<file path="config.mk">
export PLATFORM = ihp-sg13g2
export DESIGN_NAME = systolic_seq_ctrl
export DESIGN_NICKNAME = d
export VERILOG_FILES = /design/src/rtl/systolic_pkg.sv /design/src/rtl/seq_delay_line.sv /design/src/rtl/systolic_seq_ctrl.sv
export SDC_FILE = /design/constraint.sdc
export NUM_CORES = 1
export LEC_CHECK = 0
export ABC_AREA = 1
export BUFFER_PORTS_ARGS = -buffer_cell sg13g2_buf_2
export CAP_MARGIN = 20
export CORE_AREA = 20 20 83 86
export DETAILED_ROUTE_END_ITERATION = 6
export DIE_AREA = 0 0 103 106
export PLACE_DENSITY = 0.64
export SLEW_MARGIN = 15
export SYNTH_ARGS = -nofsm -noshare
export SYNTH_HDL_FRONTEND = slang
export SYNTH_SLANG_ARGS = --single-unit
</file>
<file path="constraint.sdc">
create_clock -name clk -period 2.2 [get_ports clk]
set_input_delay 0.22 -clock clk [delete_from_list [all_inputs] [get_ports clk]]
set_output_delay 0.22 -clock clk [all_outputs]
set_load 0.005 [all_outputs]
</file>
<file path="src/rtl/systolic_pkg.sv">
// Shared types and constants for the systolic-array sequencer.
//
// Contents:
//   seq_state_e  - sequencer FSM state encoding
//   WLOAD_*      - weight-interface load codes driven on w_load
//   max3         - helper used to size the phase counter
package systolic_pkg;

    typedef enum logic [2:0] {
        StIdle   = 3'd0,
        StLoadLo = 3'd1,
        StStream = 3'd2,
        StLoadHi = 3'd3,
        StFeed   = 3'd4,
        StDrain  = 3'd5,
        StDone   = 3'd6
    } seq_state_e;

    localparam logic [2:0] WLOAD_NONE = 3'b000;
    localparam logic [2:0] WLOAD_LO   = 3'b001;
    localparam logic [2:0] WLOAD_HI   = 3'b010;

    function automatic int unsigned max3(input int unsigned a,
                                         input int unsigned b,
                                         input int unsigned c);
        int unsigned m;
        m = (a > b) ? a : b;
        return (m > c) ? m : c;
    endfunction

endpackage

</file>
<file path="src/rtl/seq_delay_line.sv">
// Single-bit delay line with synchronous clear.
//
// Ports:
//   clk   - rising-edge clock
//   rst_n - asynchronous active-low reset (empties the line)
//   clr   - synchronous clear of every stage
//   d     - input bit
//   q     - d delayed by DEPTH cycles (combinational pass-through when DEPTH == 0)
module seq_delay_line #(
    parameter int unsigned DEPTH = 2
) (
    input  logic clk,
    input  logic rst_n,
    input  logic clr,
    input  logic d,
    output logic q
);

    if (DEPTH == 0) begin : g_bypass
        assign q = d;
    end else begin : g_shift
        logic [DEPTH-1:0] sr_q;
        logic [DEPTH-1:0] sr_d;

        // Stage 0 takes d; stage i takes stage i-1.
        always_comb begin
            sr_d = '0;
            if (!clr) begin
                sr_d[0] = d;
                for (int i = 1; i < int'(DEPTH); i++) begin
                    sr_d[i] = sr_q[i-1];
                end
            end
        end

        always_ff @(posedge clk or negedge rst_n) begin
            if (!rst_n) begin
                sr_q <= '0;
            end else begin
                sr_q <= sr_d;
            end
        end

        assign q = sr_q[DEPTH-1];
    end

endmodule

</file>
<file path="src/rtl/systolic_seq_ctrl.sv">
// Layer sequencer for a weight-stationary systolic MAC array.
//
// Per layer: load lower weight half, let the weight skew stream through the
// columns, load upper half while clearing accumulators, feed N_INPUTS input
// words, then drain the array and flag the layer result. N_LAYERS layers run
// back to back per start, followed by a one-cycle done pulse.
//
// Ports:
//   clk        - rising-edge clock
//   rst_n      - asynchronous active-low reset
//   start      - begin a run (sampled only while idle)
//   abort      - synchronous cancel back to idle (wins over everything)
//   w_load     - weight load code (WLOAD_NONE / WLOAD_LO / WLOAD_HI)
//   in_load_en - advance input-memory address
//   mac_en     - array enable, in_load_en delayed by the input read latency
//   acc_clr    - one-cycle accumulator clear
//   out_valid  - one-cycle pulse when a layer result is ready
//   layer_idx  - current layer index
//   busy       - high whenever not idle
//   done       - one-cycle pulse at run completion
//
// Assumes N_LAYERS >= 2, N_INPUTS >= 1 and IN_LAT + DRAIN_CYC >= 1.
module systolic_seq_ctrl
    import systolic_pkg::*;
#(
    parameter int unsigned N_MACS    = 4,
    parameter int unsigned N_LAYERS  = 4,
    parameter int unsigned N_INPUTS  = 8,
    parameter int unsigned IN_LAT    = 2,
    parameter int unsigned DRAIN_CYC = N_MACS
) (
    input  logic                        clk,
    input  logic                        rst_n,
    input  logic                        start,
    input  logic                        abort,
    output logic [2:0]                  w_load,
    output logic                        in_load_en,
    output logic                        mac_en,
    output logic                        acc_clr,
    output logic                        out_valid,
    output logic [$clog2(N_LAYERS)-1:0] layer_idx,
    output logic                        busy,
    output logic                        done
);

    localparam int unsigned STREAM_LEN = N_MACS + 1;
    localparam int unsigned FEED_LEN   = N_INPUTS;
    localparam int unsigned DRAIN_LEN  = IN_LAT + DRAIN_CYC;
    localparam int unsigned MAX_LEN    = max3(STREAM_LEN, FEED_LEN, DRAIN_LEN);
    localparam int unsigned CNT_W      = $clog2(MAX_LEN + 1);
    localparam int unsigned LIDX_W     = $clog2(N_LAYERS);

    localparam logic [CNT_W-1:0]  STREAM_LAST = CNT_W'(STREAM_LEN - 1);
    localparam logic [CNT_W-1:0]  FEED_LAST   = CNT_W'(FEED_LEN - 1);
    localparam logic [CNT_W-1:0]  DRAIN_LAST  = CNT_W'(DRAIN_LEN - 1);
    localparam logic [LIDX_W-1:0] LAYER_LAST  = LIDX_W'(N_LAYERS - 1);

    seq_state_e        state_q, state_d;
    logic [CNT_W-1:0]  cnt_q, cnt_d;
    logic [LIDX_W-1:0] layer_q, layer_d;

    logic [2:0] w_load_q, w_load_d;
    logic       in_load_en_q, in_load_en_d;
    logic       acc_clr_q, acc_clr_d;
    logic       out_valid_q, out_valid_d;
    logic       busy_q, busy_d;
    logic       done_q, done_d;

    // Next state, phase counter and layer index. cnt counts cycles spent in
    // the current phase and restarts at 0 on every phase entry.
    always_comb begin
        state_d = state_q;
        cnt_d   = cnt_q + CNT_W'(1);
        layer_d = layer_q;

        unique case (state_q)
            StIdle: begin
                cnt_d = '0;
                if (start) begin
                    state_d = StLoadLo;
                end
            end
            StLoadLo: begin
                state_d = StStream;
                cnt_d   = '0;
            end
            StStream: begin
                if (cnt_q == STREAM_LAST) begin
                    state_d = StLoadHi;
                    cnt_d   = '0;
                end
            end
            StLoadHi: begin
                state_d = StFeed;
                cnt_d   = '0;
            end
            StFeed: begin
                if (cnt_q == FEED_LAST) begin
                    state_d = StDrain;
                    cnt_d   = '0;
                end
            end
            StDrain: begin
                if (cnt_q == DRAIN_LAST) begin
                    cnt_d = '0;
                    if (layer_q == LAYER_LAST) begin
                        state_d = StDone;
                    end else begin
                        state_d = StLoadLo;
                        layer_d = layer_q + LIDX_W'(1);
                    end
                end
            end
            StDone: begin
                state_d = StIdle;
                cnt_d   = '0;
                layer_d = '0;
            end
            default: begin
                state_d = StIdle;
                cnt_d   = '0;
                layer_d = '0;
            end
        endcase

        // Abort overrides every transition, including start from idle.
        if (abort) begin
            state_d = StIdle;
            cnt_d   = '0;
            layer_d = '0;
        end
    end

    // Outputs are decoded from the next state so they appear registered and
    // aligned with the state they describe.
    always_comb begin
        unique case (state_d)
            StLoadLo: w_load_d = WLOAD_LO;
            StLoadHi: w_load_d = WLOAD_HI;
            default:  w_load_d = WLOAD_NONE;
        endcase
        in_load_en_d = (state_d == StFeed);
        acc_clr_d    = (state_d == StLoadHi);
        out_valid_d  = (state_d == StDrain) && (cnt_d == DRAIN_LAST);
        busy_d       = (state_d != StIdle);
        done_d       = (state_d == StDone);
    end

    always_ff @(posedge clk or negedge rst_n) begin
        if (!rst_n) begin
            state_q      <= StIdle;
            cnt_q        <= '0;
            layer_q      <= '0;
            w_load_q     <= WLOAD_NONE;
            in_load_en_q <= 1'b0;
            acc_clr_q    <= 1'b0;
            out_valid_q  <= 1'b0;
            busy_q       <= 1'b0;
            done_q       <= 1'b0;
        end else begin
            state_q      <= state_d;
            cnt_q        <= cnt_d;
            layer_q      <= layer_d;
            w_load_q     <= w_load_d;
            in_load_en_q <= in_load_en_d;
            acc_clr_q    <= acc_clr_d;
            out_valid_q  <= out_valid_d;
            busy_q       <= busy_d;
            done_q       <= done_d;
        end
    end

    // mac_en tracks in_load_en shifted by the input-memory read latency; abort
    // flushes any in-flight enables so the array stops immediately.
    seq_delay_line #(
        .DEPTH (IN_LAT)
    ) u_mac_delay (
        .clk   (clk),
        .rst_n (rst_n),
        .clr   (abort),
        .d     (in_load_en_q),
        .q     (mac_en)
    );

    assign w_load     = w_load_q;
    assign in_load_en = in_load_en_q;
    assign acc_clr    = acc_clr_q;
    assign out_valid  = out_valid_q;
    assign layer_idx  = layer_q;
    assign busy       = busy_q;
    assign done       = done_q;

endmodule

</file>
# After elaboration in Yosys (flattened, before gate mapping)
# Index checks and enable logic that the tools add are counted.
# classes
add_sub_neg	2
n_reduce_logical	5
n_mux	18
n_eq_ne	18
# ops
cell	count
$mux 3	6
$pmux 3 s6	1
$eq 4x3->1 const B	4
$mux 4	4
$eq 3x3->1 const B	5
$pmux 4 s3	1
$eq 3x2->1 const B	3
$mux 2	4
$pmux 2 s2	2
$eq 3x1->1 const B	2
$ne 3x3->1 const B	2
$reduce_or 5->1	1
$add 4x1->4 const B	1
$logic_not 3->1	1
$reduce_and 3->1	1
$reduce_bool 3->1	1
$add 2x1->2 const B	1
$eq 2x2->1 const B	1
$ne 2x1->1 const B	1
$logic_and 1x1->1	1
# totals
register_bits	19
output_inout_bits	11
word_cells	53

# Depth between registers and ports, before layout
# Gate-level depths: netlist of run 1.
# logic_depth
ltp_word	7
depth_mapped	10
mapped_depth_nobuf	10

# Cells and area by module
# From an unflattened synthesis of run 1, not the netlist that was laid out.
# hier_totals
cells_unflattened	124
hier_area_um2	1725.5
# modules_own_cells
mod	area_each_um2	cells_per_inst	instances
systolic_seq_ctrl	1591.2	118	1
seq_delay_line	134.3	6	1

# Worst setup path after synthesis of run 1
# No wires, ideal clock.
# synth_timing
kind	flip-flop to flip-flop
startpoint	register state_q[1]
endpoint	register out_valid_q (netlist: out_valid)
setup_time_ps	122
setup_slack_ps	1319
stages_incl_launch_ff	9
n_path_buf	0
arrival_time_ps	759
path_cell_list	dfrbpq_1 -> inv_4 -> nand2_2 -> nor2_2 -> nand2_2 -> and2_1 -> nand2_2 -> nand3_1 -> nor2_1
# synth_between
elab_chain_len	5
elab_cells_between_ends	17
# synth_rtl
item	line	source
from (decl)	systolic_seq_ctrl.sv:58	seq_state_e state_q, state_d;
from (signal assigned)	systolic_seq_ctrl.sv:151	state_q <= StIdle;
from (signal assigned)	systolic_seq_ctrl.sv:161	state_q <= state_d;
$eq 3x3->1 (tied with other cells)	systolic_seq_ctrl.sv:76	unique case (state_q)
$pmux 3 s6 or $pmux 4 s3 (tied branches)	systolic_seq_ctrl.sv:76	
$mux 3 or $mux 4 (tied branches)	systolic_seq_ctrl.sv:127	if (abort) begin
$eq 3x3->1 or $eq 4x3->1 (tied branches)	systolic_seq_ctrl.sv:144	out_valid_d = (state_d == StDrain) && (cnt_d == DRAIN_LAST);
$logic_and 1x1->1 (*)	systolic_seq_ctrl.sv:144	
named net out_valid_d	systolic_seq_ctrl.sv:65	logic out_valid_q, out_valid_d;
to (signal assigned)	systolic_seq_ctrl.sv:167	out_valid_q <= out_valid_d;
to (decl)	systolic_seq_ctrl.sv:65	
# The timed path passes the listed nets; every way through them passes the cells marked *.
# A chain may end at the register's enable or synchronous reset.

# Worst setup path in the final report of run 1
# layout_timing
startpoint	register state_q[1]
endpoint	register busy_q (netlist: busy)
# layout_between
elab_chain_len	4
elab_cells_between_ends	13
# layout_rtl
item	line	source
$eq 3x3->1 (tied with other cells)	systolic_seq_ctrl.sv:76	
$pmux 3 s6 (*)	systolic_seq_ctrl.sv:76	
$mux 3 (*)	systolic_seq_ctrl.sv:127	
$reduce_bool 3->1 (*)	systolic_seq_ctrl.sv:145	busy_d = (state_d != StIdle);
named net busy_d	systolic_seq_ctrl.sv:66	logic busy_q, busy_d;
to (signal assigned)	systolic_seq_ctrl.sv:168	busy_q <= busy_d;
to (decl)	systolic_seq_ctrl.sv:66	
# Marks and branches as above.

==> results of run 1 <==
[kinds of logic after synthesis]
kind of cell | after synthesis
other | 1
AO/OA/AOI/OAI | 5
buffers and inverters | 18
AND/OR/NAND/NOR | 78
flip-flops | 17
[critical path, delay by kind of cell (launching register included)]
family | cells | cell delay [ns]
AOI/OAI and AO/OA | 1 | 0.13
buffers and inverters | 1 | 0.06
and+or+nand+nor | 5 | 0.47
DFF | 1 | 0.28
[report_power, final]
| group | internal, mW | switching [mW] | total, mW |
|---|---|---|---|
| Clock | 0.0493 | 0.0697 | 0.119 |
| Combinational | 0.0173 | 0.0288 | 0.0461 |
| Sequential | 0.429 | 0.00644 | 0.436 |
| Total | 0.496 | 0.105 | 0.601 |
[routing by layer]
layer	global-route usage, %	share of wire, %	vias up
Metal5	0	0	-
Metal3	6.16	45	2
Metal4	0	0.076	0
Metal1	-	-	417
Metal2	9.89	55	328
[sequential cells by signal, summed over array words and instances, names as in the netlist]
signal and cells:
out_valid 1, state_q 3, u_mac_delay.g_shift.sr_q 2, w_load 1
busy 1, acc_clr 1, layer_idx 2, cnt_q 4
in_load_en 1, done 1
[path summary, 6_finish.rpt]
path	cells after the start	start	end
max in group asynchronous	3	rst_n	out_valid
hold reg to reg	1	u_mac_delay.g_shift.sr_q[0]	u_mac_delay.g_shift.sr_q[1]
setup / recovery	7	state_q[1]	busy
setup reg to reg	7	state_q[1]	busy
hold / removal	2	abort	u_mac_delay.g_shift.sr_q[1]
min in group asynchronous	1	rst_n	state_q[2]
[through the flow]
stage          setup WS [ns]  instances  cell area [um2]  hold WS [ns]
3_5_place_dp            1.18        132             1780         0.250
5_1_grt                 1.07        140             1850         0.218
6_report                1.16        140             1850         0.222
3_3_place_gp            1.19        132             1780         0.250
2_1_floorplan           1.32        119             1670         0.243
4_1_cts                 1.18        140             1850         0.219
[area by class of cell]
class,instances,area [um2],share of cell area [%]
Multi-Input combinational cell,83,711,38.5
Tie cell,1,7.26,0.393
Clock inverter,3,16.3,0.885
Inverter,16,99.8,5.41
Timing Repair Buffer,15,132,7.18
Clock buffer,5,45.4,2.46
Sequential cell,17,833,45.1
[placed cells by master (no fill, tap or decap), drive strengths merged]
cell type,Yosys,layout
a21oi,4,4
and2,1,1
buf,2,20
dfrbpq,17,17
inv,16,19
nand2,35,35
nand2b,2,2
nand3,11,11
nor2,22,22
nor2b,2,2
nor3,5,5
o21ai,1,1
tielo,1,1
==> out/metrics.yaml, run 1 <==
critical_path:
  path_cells: "inv_4, nand2_2, nor2_2, a21oi_1, nand3_1, nand2_1, nand3_1"
  ff2ff_setup_slack_ns: 1.16
  path_common_cell: "nand3_1"
  cpPeakStageDelay_ns: 0.28
  crit_type: "flop to flop"
  cp.arrival_ns: 1.10
  cp_max_fo: 7
  start_kind: "flop"
  end_kind: "flop"
  cp_slowest_cell: "dfrbpq_1"
  required_ns: 2.26
layout:
  nFillCells: 230
  num_antenna_cells: 0
  area_delta_synth_final_pct: 10.8
  fin_util_pct: 48.9
  drive_above_1_share_pct: 25.0
  final_nets: 143
placement:
  portBuffers: 13
  place.gp.congestion: 0.479
  dp.final_hpwl_mm: 2.07
run:
  maxCapViolations: 0
cts:
  cts_tree: "done"
  clock_latency_ns: 0.18
  cts-root-buf: "buf_2"
  cts_hold_buf: 0
  post-cts-setup-buffers: 0
  clock-sinks: 17
  cts_buffers: 5
  cts_resized: 0
  cts_buffer_depth: 2
  cts.htree.levels: 2
  cts.clk_slew.worst_paths_ns: 0.06
yosys:
  syn_inst: 119
  synth_comb_area_leader: "simple AND/OR/NAND/NOR gates"
  dominantRegCellSynth: "dfrbpq_1"
  synth_compound_area_share_pct: 3.05
  seq_area_frac_synth_pct: 50.0
  synth.area.mux_share_pct: 0
  synth-xor-area-share_pct: 0
  synthSimpleGateAreaFrac_pct: 39.7
  synth_area_um2: 1670
  post-synth-top-count-cell: "nand2_1"
  synth.top_cell.area_share_pct: 50.0
  syn-num-nets: 123
  yosys_warnings: 1
  avgSynthCellArea_um2: 14.0
  synthTopCellsByCount: "nand2_1 (28), nor2_1 (19), dfrbpq_1 (17), inv_1 (13), nand3_1 (11)"
  ys_ff_latch: 17
  ys_types: 20
  yosys.area.top_type: "dfrbpq_1"
  synth.top_cells.by_area: "dfrbpq_1 (50%), nand2_1 (12%), nor2_1 (8.3%)"
floorplanning:
  die_h_um: 106
  start_util_pct: 44.1
  tap_cells: 0
  ioPinCount: 15
  die-area_um2: 10900
  std_cell_rows: 16
  die_x_um: 103
  coreArea_um2: 3770
sta:
  max_slew.worst_pin.slew_ns: 0.215
  setup_violations: 0
  slew_violations: 0
  timing.final.crit_share_pct: 47.2
  layout_min_cycle_time_ns: 1.04
  fin_skew_ns: 0.00353
  setup_tns_ns: 0
  fmax_mhz: 964
  drv_fanout: 0
  finalHoldViolCount: 0
  rsz0062_at_grt: "false"
  maxSlewHeadroom_pct: 91.4
global_routing:
  first_global_vias: 806
  antenna_found_initial: 0
  grt_max_degree: 9
  grt_pass1_wl_mm: 4.64
  overflow: 0
  track_usage_pct: 3.87
detailed_routing:
  wl_per_cell_um: 18.8
  vias: 747
  dr_wl_metal3_mm: 1.17
  routed_wl_mm: 2.63
  dr.pass1.iters: 4
  wl_metal2_mm: 1.45
  wl_metal4_um: 2
  ant_nets: 0
  avgViaCountPerCell: 5.34
  drtIter0Drc: 43
  drc: 0
power:
  p_total_uw: 601
  peakVddDrop_mv: 2.83
  p_leak_nw: 127
  powerDensity_nw_per_um2: 326
hold_path:
  worstHoldPathType: "input pin to flop"
run_status:
  status: "completed"
(Power assumes the default switching activity.)
==> inputs of run 2 (changes only) <==
Settings changed: ABC_AREA 1 to 0, PLACE_DENSITY 0.64 to 0.62.
Clock period 2.2 ns to 1.09 ns, I/O delays scaled along.
==> run 2 against run 1 <==
Compared with the run above: die area did not move; worst hold slack lost 0.12 ns; count of clock-buffer cells in the layout is the same; sequential share of layout area is 0.53 points lower; synthesized cell count decreased by 23%; largest cell class unchanged; utilization is 1.0 points higher; maximum frequency down 2.7%.
==> out/metrics.yaml, run 2 <==
power:
  powerDensity_nw_per_um2: 663  # was 326 nW/um2
  share_comb_of_total_power_pct: 9.6  # was 7.7%
  p_total_mw: 1.25  # was 601 uW
  p_leak_nw: 123  # was 127 nW
  netSwitchingFraction_pct: 18.2  # was 17.5%
  power.switching_uw: 227  # was 105 uW
  peakVddDrop_mv: 3.84  # was 2.83 mV
  pwr-share-seq_pct: 70.6  # was 72.5%
  power_frac_clock_pct: 19.8  # about the same
  intPower_mw: 1.02  # was 496 uW
global_routing:
  antenna_found_initial: 0  # unchanged
  grt_max_degree: 9  # unchanged
  overflow: 0  # unchanged
  first_global_vias: 748  # was 806
  track_usage_pct: 3.95  # was 3.87%
  grt_pass1_wl_mm: 4.56  # was 4.64 mm
yosys:
  ys_types: 29  # was 20
  synth.top_cell.area_share_pct: 52.1  # was 50.0%
  synth_area_um2: 1600  # was 1670 um2
  ys_ff_latch: 17  # unchanged
  avgSynthCellArea_um2: 17.4  # was 14.0 um2
  seq_area_frac_synth_pct: 52.1  # was 50.0%
  yosys_warnings: 1  # unchanged
  syn_inst: 92  # was 119
  post-synth-top-count-cell: "dfrbpq_1"  # was nand2_1
  synth.top_cells.by_area: "dfrbpq_1 (52%), nor2_1 (3.6%), nor2b_1 (3.4%)"  # was dfrbpq_1 (50%), nand2_1 (12%), nor2_1 (8.3%)
  synthTopCellsByCount: "dfrbpq_1 (17), nor2_1 (8), inv_1 (6), nor2b_1 (6), o21ai_1 (6)"  # was nand2_1 (28), nor2_1 (19), dfrbpq_1 (17), inv_1 (13), nand3_1 (11)
  syn-num-nets: 96  # was 123
  dominantRegCellSynth: "dfrbpq_1"  # unchanged
  yosys.area.top_type: "dfrbpq_1"  # unchanged
floorplanning:
  die_h_um: 106  # unchanged
  std_cell_rows: 16  # unchanged
  die_x_um: 103  # unchanged
  tap_cells: 0  # unchanged
  start_util_pct: 42.4  # was 44.1%
  die-area_um2: 10900  # unchanged
  ioPinCount: 15  # unchanged
  coreArea_um2: 3770  # unchanged
sta:
  slew_violations: 0  # unchanged
  maxSlewHeadroom_pct: 92.2  # was 91.4%
  setup_tns_ns: 0  # unchanged
  fmax_mhz: 938  # was 964 MHz
  rsz0062_at_grt: "true"  # was false
  whs_ns: 0.0982  # was 0.222 ns
  timing.final.crit_share_pct: 97.8  # was 47.2%
  finalHoldViolCount: 0  # unchanged
  layout_min_cycle_time_ns: 1.07  # was 1.04 ns
  setup_violations: 0  # unchanged
  drv_fanout: 0  # unchanged
  fin_skew_ns: 0.0113  # was 0.00353 ns
  max_slew.worst_pin.slew_ns: 0.194  # was 0.215 ns
detailed_routing:
  ant_nets: 0  # unchanged
  drc: 0  # unchanged
  wl_per_cell_um: 22.9  # was 18.8 um
  routed_wl_mm: 2.95  # was 2.63 mm
  dr.pass1.iters: 4  # unchanged
  drtIter0Drc: 71  # was 43
  avgViaCountPerCell: 5.89  # was 5.34
  vias: 760  # was 747
layout:
  final_cell_mix: "buf_2 (20), buf_1 (19), dfrbpq_1 (13)"  # was nand2_1 (28), nor2_1 (19), buf_2 (18)
  top_register: "cnt_q"  # unchanged
  final_cells: 129  # was 140
  fin_util_pct: 49.9  # was 48.9%
  top_regs: "cnt_q: 4 flops, state_q: 3 flops"  # unchanged
  drive_above_1_share_pct: 25.6  # was 25.0%
  largest_reg_flops: 4  # unchanged
  mostFrequentLayoutCell: "buf_2"  # was nand2_1
  num_antenna_cells: 0  # unchanged
  area_delta_synth_final_pct: 17.8  # was 10.8%
  final_nets: 132  # was 143
critical_path:
  crit_type: "flop to flop"  # unchanged
  required_ns: 1.17  # was 2.26 ns
  cp_slowest_cell: "dfrbpq_1"  # unchanged
  cpPeakStageDelay_ns: 0.19  # was 0.28 ns
  path_cells: "buf_2, nor2b_2, buf_1, nand4_1, a22oi_1, o21ai_1, nand2b_1"  # was inv_4, nand2_2, nor2_2, a21oi_1, nand3_1, nand2_1, nand3_1
  start_kind: "flop"  # unchanged
  cp_max_fo: 4  # was 7
  cp.arrival_ns: 1.14  # was 1.10 ns
  end_kind: "flop"  # unchanged
cts:
  cts_tree: "done"  # unchanged
  cts.htree.levels: 2  # unchanged
  cts.clk_slew.worst_paths_ns: 0.06  # about the same
  cts_buffers: 5  # unchanged
  cts-root-buf: "buf_2"  # unchanged
  clock-sinks: 17  # unchanged
  clock_latency_ns: 0.19  # was 0.18 ns
  cts_hold_buf: 0  # unchanged
  cts_buffer_depth: 2  # unchanged
placement:
  place.gp.congestion: 0.487  # was 0.479
  portBuffers: 13  # unchanged
  dp.final_hpwl_mm: 2.20  # was 2.07 mm
  dp_cells: 110  # was 132
hold_path:
  worstHoldPathType: "input pin to flop"  # unchanged
run:
  maxCapViolations: 0  # unchanged
run_status:
  status: "completed"  # unchanged
## run 2: worst max-delay path: cells and delay by family, from the launching register on
family | cells | cell delay (ns)
simple gates | 3 | 0.34
compound gates | 2 | 0.26
buf+inv | 2 | 0.18
flops | 1 | 0.19
## run 2: kinds of logic (layout without fill, tap and decap cells)
group           Yosys count  after routing  synth area share, %
simple gates             42             42                 25.5
compound gates           17             17                 11.2
flops                    17             17                 52.1
buf+inv                  11             48                 6.81
xor+xnor                  3              3                 2.72
other cells               1              1                0.454
mux                       1              1                 1.14
## run 2: repair_timing
item / 4_1_cts / 5_1_grt
resized for setup: 0 / 9
pin swaps: 1 / 7
endpoints found under the setup margin: 2 / 7
gates cloned: 0 / 0
setup buffers: 1 / 10
## run 2: power groups by stage
stage / combinational, mW / clock [mW] / sequential, mW
after floorplan: 0.0774 / 0 / 0.892
after global routing: 0.134 / 0.281 / 0.882
after global placement: 0.108 / 0 / 0.893
after detailed placement: 0.111 / 0 / 0.894
after CTS: 0.111 / 0.254 / 0.879
final: 0.120 / 0.247 / 0.882
## run 2: path summary, 6_finish.rpt
check	end	start	cells past startpoint	slack, ns
setup reg to reg	busy	cnt_q[3]	7	0.02
max in group asynchronous	cnt_q[3]	rst_n	2	0.69
setup / recovery	busy	cnt_q[3]	7	0.02
min in group asynchronous	busy	rst_n	1	0.15
hold / removal	layer_idx[1]	abort	2	0.1
hold reg to reg	u_mac_delay.g_shift.sr_q[1]	u_mac_delay.g_shift.sr_q[0]	1	0.27
## run 2: layer usage
layer	track usage (%)	share of wire [%]	wire length [um]	vias to the layer above
Metal1	-	-	-	397
Metal2	9.47	52	1530	346
Metal3	6.52	45	1330	17
Metal4	0.276	3.3	97	0
Metal5	0	0	0	-
## run 2: layout make-up
class                           count  area (um2)
Sequential cell                    17         840
Multi-Input combinational cell     63         668
Tie cell                            1        7.26
Fill cell                         234        1890
Timing Repair Buffer               34         274
Inverter                            6        32.7
Clock inverter                      3        16.3
Clock buffer                        5        45.4
## run 2: stage by stage
| step | setup slack (ns) | instance area, um2 |
|---|---|---|
| floorplan | 0.107 | 1600 |
| global placement | -0.00537 | 1710 |
| detailed placement | 0.00542 | 1710 |
| CTS | 0.00260 | 1780 |
| global route | -0.0346 | 1880 |
| finish | 0.0238 | 1880 |
==> inputs of run 3 (changes only) <==
Settings changed: RECOVER_POWER from default to 100, SKIP_CTS_REPAIR_TIMING from default to 1.
==> run 3 against run 2 <==
Compared with the run above: global-route usage hardly changed; wire length fell by 0.68%; worst hold slack worse by 0.0018 ns; non-clock buffer count is 1 lower; total power barely moved; clock skew shrank 0.00061 ns; highest routed layer unchanged.
==> out/metrics.yaml, run 3 (synthesis gave the netlist of run 2 again) <==
run_status:
  status: "completed"  # unchanged
critical_path:
  cp_num_cells: 6  # was 7
  path_cells: "buf_2, nor2b_2, nand4_1, o21ai_1, o21ai_1, a221oi_1"  # was buf_2, nor2b_2, buf_1, nand4_1, a22oi_1, o21ai_1, nand2b_1
  end_kind: "flop"  # unchanged
  start_kind: "flop"  # unchanged
  r2r_start: "cnt_q[3]"  # unchanged
  critPathTopFamily: "compound AO/OA/AOI/OAI gates"  # was simple AND/OR/NAND/NOR gates
  crit_buf_inv: 1  # was 2
  crit_path_start: "cnt_q[3]"  # unchanged
  cp.arrival_ns: 1.07  # was 1.14 ns
  cpPeakStageDelay_ns: 0.19  # about the same
  required_ns: 1.14  # was 1.17 ns
  path_common_cell: "o21ai_1"
  worstRegToRegCells: 6  # was 7
  cp_max_fo: 4  # unchanged
  crit_type: "flop to flop"  # unchanged
  cp_slowest_cell: "dfrbpq_1"  # unchanged
floorplanning:
  std_cell_rows: 16  # unchanged
  start_util_pct: 42.4  # unchanged
  die-area_um2: 10900  # unchanged
  tap_cells: 0  # unchanged
  die_x_um: 103  # unchanged
  die_h_um: 106  # unchanged
  coreArea_um2: 3770  # unchanged
  ioPinCount: 15  # unchanged
sta:
  maxSlewHeadroom_pct: 92.6  # was 92.2%
  setup_tns_ns: 0  # unchanged
  fin_skew_ns: 0.0107  # was 0.0113 ns
  drv_fanout: 0  # unchanged
  fmax_mhz: 976  # was 938 MHz
  setup_violations: 0  # unchanged
  rsz0062_at_grt: "true"  # unchanged
  layout_min_cycle_time_ns: 1.02  # was 1.07 ns
  slew_violations: 0  # unchanged
  timing.final.crit_share_pct: 94.0  # was 97.8%
  finalHoldViolCount: 0  # unchanged
  max_slew.worst_pin.slew_ns: 0.186  # was 0.194 ns
global_routing:
  track_usage_pct: 3.94  # was 3.95%
  first_global_vias: 740  # was 748
  grt_max_degree: 9  # unchanged
  overflow: 0  # unchanged
  antenna_found_initial: 0  # unchanged
  grt_pass1_wl_mm: 4.54  # was 4.56 mm
placement:
  dp.final_hpwl_mm: 2.20  # unchanged
  place.gp.congestion: 0.487  # unchanged
  portBuffers: 13  # unchanged
  place_area_um2: 1710  # unchanged
power:
  p_leak_nw: 124  # was 123 nW
  powerDensity_nw_per_um2: 671  # was 663 nW/um2
  peakVddDrop_mv: 2.65  # was 3.84 mV
detailed_routing:
  routed_wl_mm: 2.93  # was 2.95 mm
  dr.pass1.iters: 4  # unchanged
  avgViaCountPerCell: 5.80  # was 5.89
  vias: 743  # was 760
  wl_per_cell_um: 22.9  # about the same
  ant_nets: 0  # unchanged
  drtIter0Drc: 61  # was 71
  drc: 0  # unchanged
hold_path:
  worstHoldPathType: "input pin to flop"  # unchanged
  min_path_cells: 2  # unchanged
  hp-start: "abort"  # unchanged
cts:
  cts_tree: "done"  # unchanged
  cts_buffer_depth: 2  # unchanged
  clock_latency_ns: 0.19  # about the same
  clock-sinks: 17  # unchanged
  cts.htree.levels: 2  # unchanged
  cts-root-buf: "buf_2"  # unchanged
  cts.clk_slew.worst_paths_ns: 0.06  # about the same
  cts_buffers: 5  # unchanged
layout:
  num_antenna_cells: 0  # unchanged
  mostFrequentLayoutCell: "buf_1"  # was buf_2
  fin_util_pct: 49.3  # was 49.9%
  seq_area_um2: 840  # unchanged
  multiInputGateArea_um2: 668  # unchanged
  top_register: "cnt_q"  # unchanged
  area_delta_synth_final_pct: 16.3  # was 17.8%
  final_nets: 131  # was 132
  final_cell_mix: "buf_1 (28), dfrbpq_1 (13), buf_2 (10)"  # was buf_2 (20), buf_1 (19), dfrbpq_1 (13)
  largest_reg_flops: 4  # unchanged
  final_cell_area_um2: 1860  # was 1880 um2
  nFillCells: 233  # was 234
  drive_above_1_share_pct: 18.8  # was 25.6%
  top_regs: "cnt_q: 4 flops, state_q: 3 flops"  # unchanged
run:
  maxCapViolations: 0  # unchanged
## run 3: routing by layer
| metal | vias to the layer above | GRT usage [%] | wire, um |
|---|---|---|---|
| Metal1 | 395 | - | - |
| Metal3 | 17 | 6.45 | 1310 |
| Metal2 | 331 | 9.38 | 1520 |
| Metal5 | - | 0 | 0 |
| Metal4 | 0 | 0.414 | 97 |
## run 3: final timing paths
kind / endpoint / slack (ns)
hold reg to reg: u_mac_delay.g_shift.sr_q[1] / 0.27
hold / removal: layer_idx[1] / 0.1
max in group asynchronous: cnt_q[3] / 0.62
min in group asynchronous: busy / 0.22
setup / recovery: w_load[0] / 0.07
setup reg to reg: w_load[0] / 0.07
## run 3: per-stage QoR
step	cells	hold WS [ns]	setup WS (ns)	total power [mW]
floorplan	92	0.177	0.107	0.970
global placement	110	0.256	-0.00537	1.00
detailed placement	110	0.257	0.00542	1.00
CTS	118	0.0907	-0.0258	1.24
global route	128	0.0862	-0.0492	1.29
finish	128	0.0965	0.0654	1.25
## run 3: layout make-up
type,count,area share (%)
flip-flops and latches,17,45.2
multi-input cells,63,35.9
repair buffers,33,13.4
clock buffers,5,2.44
inverters,6,1.85
clock inverters,3,0.878
tie cells,1,0.390
## run 3: where the power goes
group          internal (mW)  switching, mW  total [mW]
clock                 0.0995          0.150       0.250
combinational         0.0494         0.0673       0.117
sequential             0.870         0.0116       0.882
total                   1.02          0.229        1.25
